===== config.mk =====
export PLATFORM = ihp-sg13g2
export DESIGN_NAME = miner_host_link
export DESIGN_NICKNAME = d
export VERILOG_FILES = /design/src/rtl/miner_host_link.sv
export SDC_FILE = /design/constraint.sdc
export NUM_CORES = 2
export LEC_CHECK = 0
export BUFFER_PORTS_ARGS = -buffer_cell sg13g2_buf_4
export CAP_MARGIN = 15
export CORE_UTILIZATION = 40
export DETAILED_ROUTE_END_ITERATION = 12
export HOLD_SLACK_MARGIN = 0.02
export SYNTH_ARGS = -nofsm -noshare
export SYNTH_HDL_FRONTEND = slang
export SYNTH_SLANG_ARGS = --single-unit

===== constraint.sdc =====
create_clock -name clk -period 18.9 [get_ports clk]
set_input_delay 3.78 -clock clk [delete_from_list [all_inputs] [get_ports clk]]
set_output_delay 3.78 -clock clk [all_outputs]
set_load 0.02 [all_outputs]

===== src/rtl/miner_host_link.sv =====
// Host end of the miner UART link: sends 80-byte jobs MSB byte first
// and reassembles 8-byte nonces returned by the miner.
module miner_host_link #(
   parameter int JOB_BYTES   = 80,
   parameter int NONCE_BYTES = 8,
   parameter int RX_TIMEOUT  = 20000
) (
   input  logic                     clk,
   input  logic                     rst,
   input  logic [JOB_BYTES*8-1:0]   job,
   input  logic                     start,
   output logic                     busy,
   output logic                     done,
   output logic                     transmit,
   output logic [7:0]               tx_byte,
   input  logic                     tx_active,
   input  logic                     received,
   input  logic [7:0]               rx_byte,
   input  logic                     recv_error,
   output logic [NONCE_BYTES*8-1:0] nonce,
   output logic                     nonce_valid,
   output logic [15:0]              nonce_count,
   output logic [7:0]               drop_count
);

   localparam int NW = NONCE_BYTES * 8;
   localparam int IW = $clog2(JOB_BYTES);
   localparam int RW = $clog2(NONCE_BYTES);
   localparam int GW = $clog2(RX_TIMEOUT + 1);

   typedef enum logic [1:0] {
      T_IDLE,
      T_ISSUE,
      T_WAIT_HI,
      T_WAIT_LO
   } tstate_t;

   tstate_t                   r_tstate;
   logic [JOB_BYTES-1:0][7:0] r_hold;
   logic [IW-1:0]             r_idx;
   logic [IW-1:0]             w_sel;

   // Byte k of the job sits in the packed slot JOB_BYTES-1-k.
   assign w_sel = IW'(JOB_BYTES - 1) - r_idx;

   always_ff @(posedge clk or posedge rst) begin
      if (rst) begin
         r_tstate <= T_IDLE;
         r_hold   <= '0;
         r_idx    <= '0;
         busy     <= 1'b0;
         done     <= 1'b0;
         transmit <= 1'b0;
         tx_byte  <= 8'h00;
      end else begin
         done     <= 1'b0;
         transmit <= 1'b0;
         unique case (r_tstate)
            T_IDLE: begin
               if (start && !done) begin
                  r_hold   <= job;
                  r_idx    <= '0;
                  busy     <= 1'b1;
                  r_tstate <= T_ISSUE;
               end
            end
            T_ISSUE: begin
               tx_byte  <= r_hold[w_sel];
               transmit <= 1'b1;
               r_tstate <= T_WAIT_HI;
            end
            T_WAIT_HI: begin
               if (tx_active) begin
                  r_tstate <= T_WAIT_LO;
               end
            end
            T_WAIT_LO: begin
               if (!tx_active) begin
                  if (r_idx == IW'(JOB_BYTES - 1)) begin
                     busy     <= 1'b0;
                     done     <= 1'b1;
                     r_tstate <= T_IDLE;
                  end else begin
                     r_idx    <= r_idx + 1'b1;
                     r_tstate <= T_ISSUE;
                  end
               end
            end
            default: r_tstate <= T_IDLE;
         endcase
      end
   end

   logic [RW-1:0] r_ridx;
   logic [NW-1:0] r_sr;
   logic [GW-1:0] r_gap;
   logic [NW-1:0] w_sr_next;
   logic [7:0]    w_drop_next;
   logic          w_mid_frame;

   assign w_sr_next   = {r_sr[NW-9:0], rx_byte};
   assign w_drop_next = (drop_count == 8'hFF) ? 8'hFF : drop_count + 8'd1;
   assign w_mid_frame = (r_ridx != '0);

   // Error beats a byte in the same cycle; a byte beats the timeout.
   always_ff @(posedge clk or posedge rst) begin
      if (rst) begin
         r_ridx      <= '0;
         r_sr        <= '0;
         r_gap       <= '0;
         nonce       <= '0;
         nonce_valid <= 1'b0;
         nonce_count <= 16'h0000;
         drop_count  <= 8'h00;
      end else begin
         nonce_valid <= 1'b0;
         if (recv_error) begin
            r_gap <= '0;
            if (w_mid_frame) begin
               r_ridx     <= '0;
               drop_count <= w_drop_next;
            end
         end else if (received) begin
            r_sr  <= w_sr_next;
            r_gap <= '0;
            if (r_ridx == RW'(NONCE_BYTES - 1)) begin
               nonce       <= w_sr_next;
               nonce_valid <= 1'b1;
               nonce_count <= nonce_count + 16'd1;
               r_ridx      <= '0;
            end else begin
               r_ridx <= r_ridx + 1'b1;
            end
         end else if (w_mid_frame) begin
            if (r_gap == GW'(RX_TIMEOUT - 1)) begin
               r_ridx     <= '0;
               r_gap      <= '0;
               drop_count <= w_drop_next;
            end else begin
               r_gap <= r_gap + 1'b1;
            end
         end
      end
   end

endmodule


# Word level (Yosys, flattened, before mapping)
# Index checks and enable logic that the tools add are counted.
[classes]
mux = 38
reduce_logical = 17
n_eq_ne = 14
n_div = 0
magnitude_cmp = 1
n_addsub = 6
multipliers = 0
bitwise = 1
shift = 0
[op_table]
columns = ["operator", "n"]
rows = [
  ["two-way mux 15 bit", 4],
  ["binary-select mux 8 bit (select 7 bit)", 1],
  ["two-way mux 8 bit", 7],
  ["two-way mux 7 bit", 3],
  ["two-way mux 3 bit", 6],
  ["adder 16 x 1 -> 16 bit (second input constant)", 1],
  ["adder 15 x 1 -> 15 bit (second input constant)", 1],
  ["== test 15 bit (second input constant)", 1],
  ["one-hot mux 7 bit (2 select lines)", 1],
  ["AND reduction 3 bit", 4],
  ["two-way mux 1 bit", 11],
  ["inequality test 2 bit (second input constant)", 5],
  ["nonzero test 3 bit", 3],
  ["adder 8 x 1 -> 8 bit (second input constant)", 1],
  ["== test 8 bit (second input constant)", 1],
  ["less-than comparator 7 x 8 -> 1 bit (second input constant)", 1],
  ["one-hot mux 2 bit (4 select lines)", 1],
  ["AND reduction 4 bit", 2],
  ["adder 7 x 1 -> 7 bit (second input constant)", 1],
  ["== test 7 bit (second input constant)", 1],
  ["subtractor 7 bit (first input constant)", 1],
  ["two-way mux 2 bit", 3],
  ["nonzero test 2 bit", 3],
  ["== test 2 bit (second input constant)", 2],
  ["other kinds (10)", 12],
]
[totals]
inputBits = 654
wordCells = 170
register_bits = 823
mem_count = 0
output_inout_bits = 100
ram_bits = 0
rom_bits = 0
latch_bits = 0

# Depth between registers and ports, before layout
[depth]
word_depth = 6
ltp_mapped = 11
mapped_depth_nobuf = 7

# Worst setup path before layout
# Ideal clock, no wire load.
[synth_timing]
path_kind = "input port to flip-flop"
startpoint = "input recv_error"
endpoint = "register nonce_count[15]"
setup_time_ns = 0.124
arrival_time_ns = 5.145
t_required_ns = 18.776
path_slack_ns = 13.631
path_stages = 11
path_buffers = 4
cell_sequence = "buf_2 nand3b_1 nor3_2 and4_1 buf_8 and4_1 buf_8 and4_1 buf_8 nand4_1 xnor2_1"
[synth_via]
elab_chain_len = 2
[synth_rtl]
columns = ["item", "line", "text"]
rows = [
  ["from (decl)", "19", "input logic recv_error,"],
  ["inverter 1 bit (no line)", "n/a", ""],
  ["AND reduction 3 bit (no line)", "n/a", ""],
  ["to (signal assigned)", "129", "nonce_count <= nonce_count + 16'd1;"],
  ["to (decl)", "22", "output logic [15:0] nonce_count,"],
]
# Every way passes these cells.
# A chain may end at the register's enable or synchronous reset.

==> out/results.ini <==
[clock_tree]
insertion_delay_ps=360
cts_sinks=823
cts_hold_buf=0
cts_setup_buffers=0
cts_tree=done
clk_pin_slew_worst_paths_ps=30
numCtsBuffers=120
h-tree-depth=4
cts_root_buf=buf_16
cts-resized-gates=0
clock_path_buffers=3

[drt]
via_count=23700
drc=0
avgViaCountPerCell=6.84
dr_wl_metal3_um=75700
wl_metal4_um=2170
wire_per_inst_um=49.2
wl_metal2_um=92200
route.antenna.remaining_nets=0
drt_iter0_drc=1436
firstDrtPassIters=8
wl_um=170000

[floorplan]
taps=0
dieWidth_um=442
fp.dieH_um=442
coreArea_sq_mm=0.165
die_area_sq_mm=0.196
top_level_ports=754
row_count=107
start_util=0.403

[sta]
fin_crit_ps=5840
max_slew_margin=0.735
worstMarginPinSlew_ps=664
hold_violations=0
fin_skew_ps=21.2
final_max_slew_viol_count=0
report.final.setup_viol=0
clock.fmax_mhz=171
worst_hold_slack_ps=282
fin_crit_sh=0.309
drv_fanout=1
setup_ws_ps=13060
rsz0062_at_grt=false
timing.setup.tns_ps=0

[worst_setup_path]
critPathArrivalTime_ps=6020
startpoint_type=primary input
cp_top_family=buffers and inverters
cp_slowest_cell=buf_1
crit_type=in2async
slowest_delay_ps=270
crit_buf_inv=11
crit_top_cell=buf_1
worstPathMaxFanout=8
worstPathRequired_ps=19080
path_cells=buf_4, inv_1, buf_1, buf_1, buf_1, buf_1, buf_1, buf_1, buf_1, buf_1, buf_1
end_kind=async pin

[logic_synthesis]
ys_warn_count=1
syn_avg_cell_area_sq_um=27.3
synth_ff_type=dfrbpq_1
synth_top_area_cell=dfrbpq_1
synth-seq-cells=823
synth-seq-area-share=0.607
synth.distinct_cells=30
syn-cell-area_sq_mm=0.0664
ys_top_cells_by_area=dfrbpq_1 61%, mux2_1 22%, mux4_1 8.2%, buf_1 1.4%, a22oi_1 0.78%
synth_top_area_share=0.607
netlist_instances=2432
synth_fp_nets=3086

[power_and_ir_drop]
p_sw_w=0.00149
combPwrFrac=0.246
ir_drop_uv=1560
intPower_w=0.00534
p_sw_frac=0.219
p_seq_frac=0.533
powerDensity_mw_per_mm2=81.4
pwr-share-clk=0.221
p_leak_nw=5820

[finish]
final_common_cell=dfrbpq_1
fin_nets=4104
drive_gt1_frac=0.256
insertedDiodeCount=0
area_growth_pct=26.5
fin_cells=3458
mostFrequentLayoutCells=823 x dfrbpq_1, 808 x mux2_1, 753 x buf_4

[outcome]
status=complete, but fails checks
violations=max-fanout violations

[grt]
antenna_found_initial=0
grt_max_degree=17
grt_usage=0.109
first_global_vias=26300
grt_pass1_wl_um=238000
gr-total-overflow=0

[min_path]
min_path_type=reg2reg

[place]
dp_hpwl_um=142000
place_ws_ps=12680
place.gp.congestion=0.601
numPlacedInstances=3328
port_buffers=753

[run]
cap_violations=0

[cell families after synthesis]
logic type      Yosys count  synth area share
buf+inv                 213            0.0262
simple gates            279            0.0363
mux                     951             0.303
xor+xnor                 34           0.00743
flops                   823             0.607
compound gates          132            0.0203
[worst register-to-register path, delay by kind of cell, from the launching register on]
| kind | cells | stage delay [ps] |
|---|---|---|
| mux | 1 | 310 |
| compound gates | 4 | 540 |
| simple gates | 1 | 180 |
| buf+inv | 5 | 1700 |
| flops | 1 | 400 |
[synth_stat cells, drive strengths merged, types with 17 or more instances]
| cell | instances |
|---|---|
| o21ai | 43 |
| xor2 | 17 |
| dfrbpq | 823 |
| mux4 | 143 |
| nor2b | 18 |
| inv | 21 |
| nand2 | 57 |
| a22oi | 48 |
| nor2 | 66 |
| nor3 | 17 |
| nand3 | 25 |
| buf | 192 |
| a21oi | 28 |
| and2 | 20 |
| xnor2 | 17 |
| mux2 | 808 |
| nand2b | 36 |
[cell type report]
| cell class | instances | area, sq um |
|---|---|---|
| clock buffer | 129 | 5850 |
| clock inverter | 1 | 5.44 |
| multi-input combinational | 1396 | 24400 |
| sequential | 823 | 40300 |
| timing repair buffer | 1088 | 13400 |
| fill | 8356 | 80600 |
| inverter | 21 | 114 |
[power by group through the flow]
| stage | registers [W] | clock network (W) | logic [W] |
|---|---|---|---|
| after global placement | 0.00364 | 0 | 0.00166 |
| after CTS | 0.00365 | 0.00152 | 0.00170 |
| after global routing | 0.00370 | 0.00157 | 0.00181 |
| after detailed placement | 0.00366 | 0 | 0.00169 |
| after floorplan | 0.00370 | 0 | 0.00119 |
| final | 0.00365 | 0.00151 | 0.00168 |
[state kept, by name (all words and copies together), names as in the netlist]
signal       cells
nonce_count     16
transmit         1
r_ridx           3
nonce_valid      1
busy             1
done             1
drop_count       8
r_tstate         2
r_gap           15
r_sr            56
tx_byte          8
nonce           64
r_idx            7
r_hold         640
[metal layers]
layer	up-vias	part of all wire	track usage
Metal1	11800	-	-
Metal2	11600	0.54	0.269
Metal3	298	0.45	0.177
Metal4	4	0.013	0
Metal5	-	0.000082	0
[path summary, 6_finish.rpt]
| check | startpoint | end | slack [ps] | depth (start not counted) |
|---|---|---|---|---|
| min in group asynchronous | rst | r_hold[334] | 3740 | 2 |
| max reg2reg | r_idx[2] | tx_byte[2] | 15650 | 11 |
| min | nonce_count[15] | nonce_count[15] | 280 | 1 |
| max in group clk | start | r_hold[1] | 13180 | 11 |
| max | rst | r_hold[49] | 13060 | 11 |
| min reg2reg | nonce_count[15] | nonce_count[15] | 280 | 1 |
[stage by stage]
step / utilization / total power, W / instance area, sq um
2_1_floorplan: - / 0.00489 / 66400
3_3_place_gp: 0.475 / 0.00530 / 78200
3_5_place_dp: 0.475 / 0.00535 / 78200
4_1_cts: 0.510 / 0.00686 / 84000
5_1_grt: 0.510 / 0.00709 / 84000
6_report: 0.510 / 0.00684 / 84000
No activity file was read; power rests on OpenSTA's default activity.
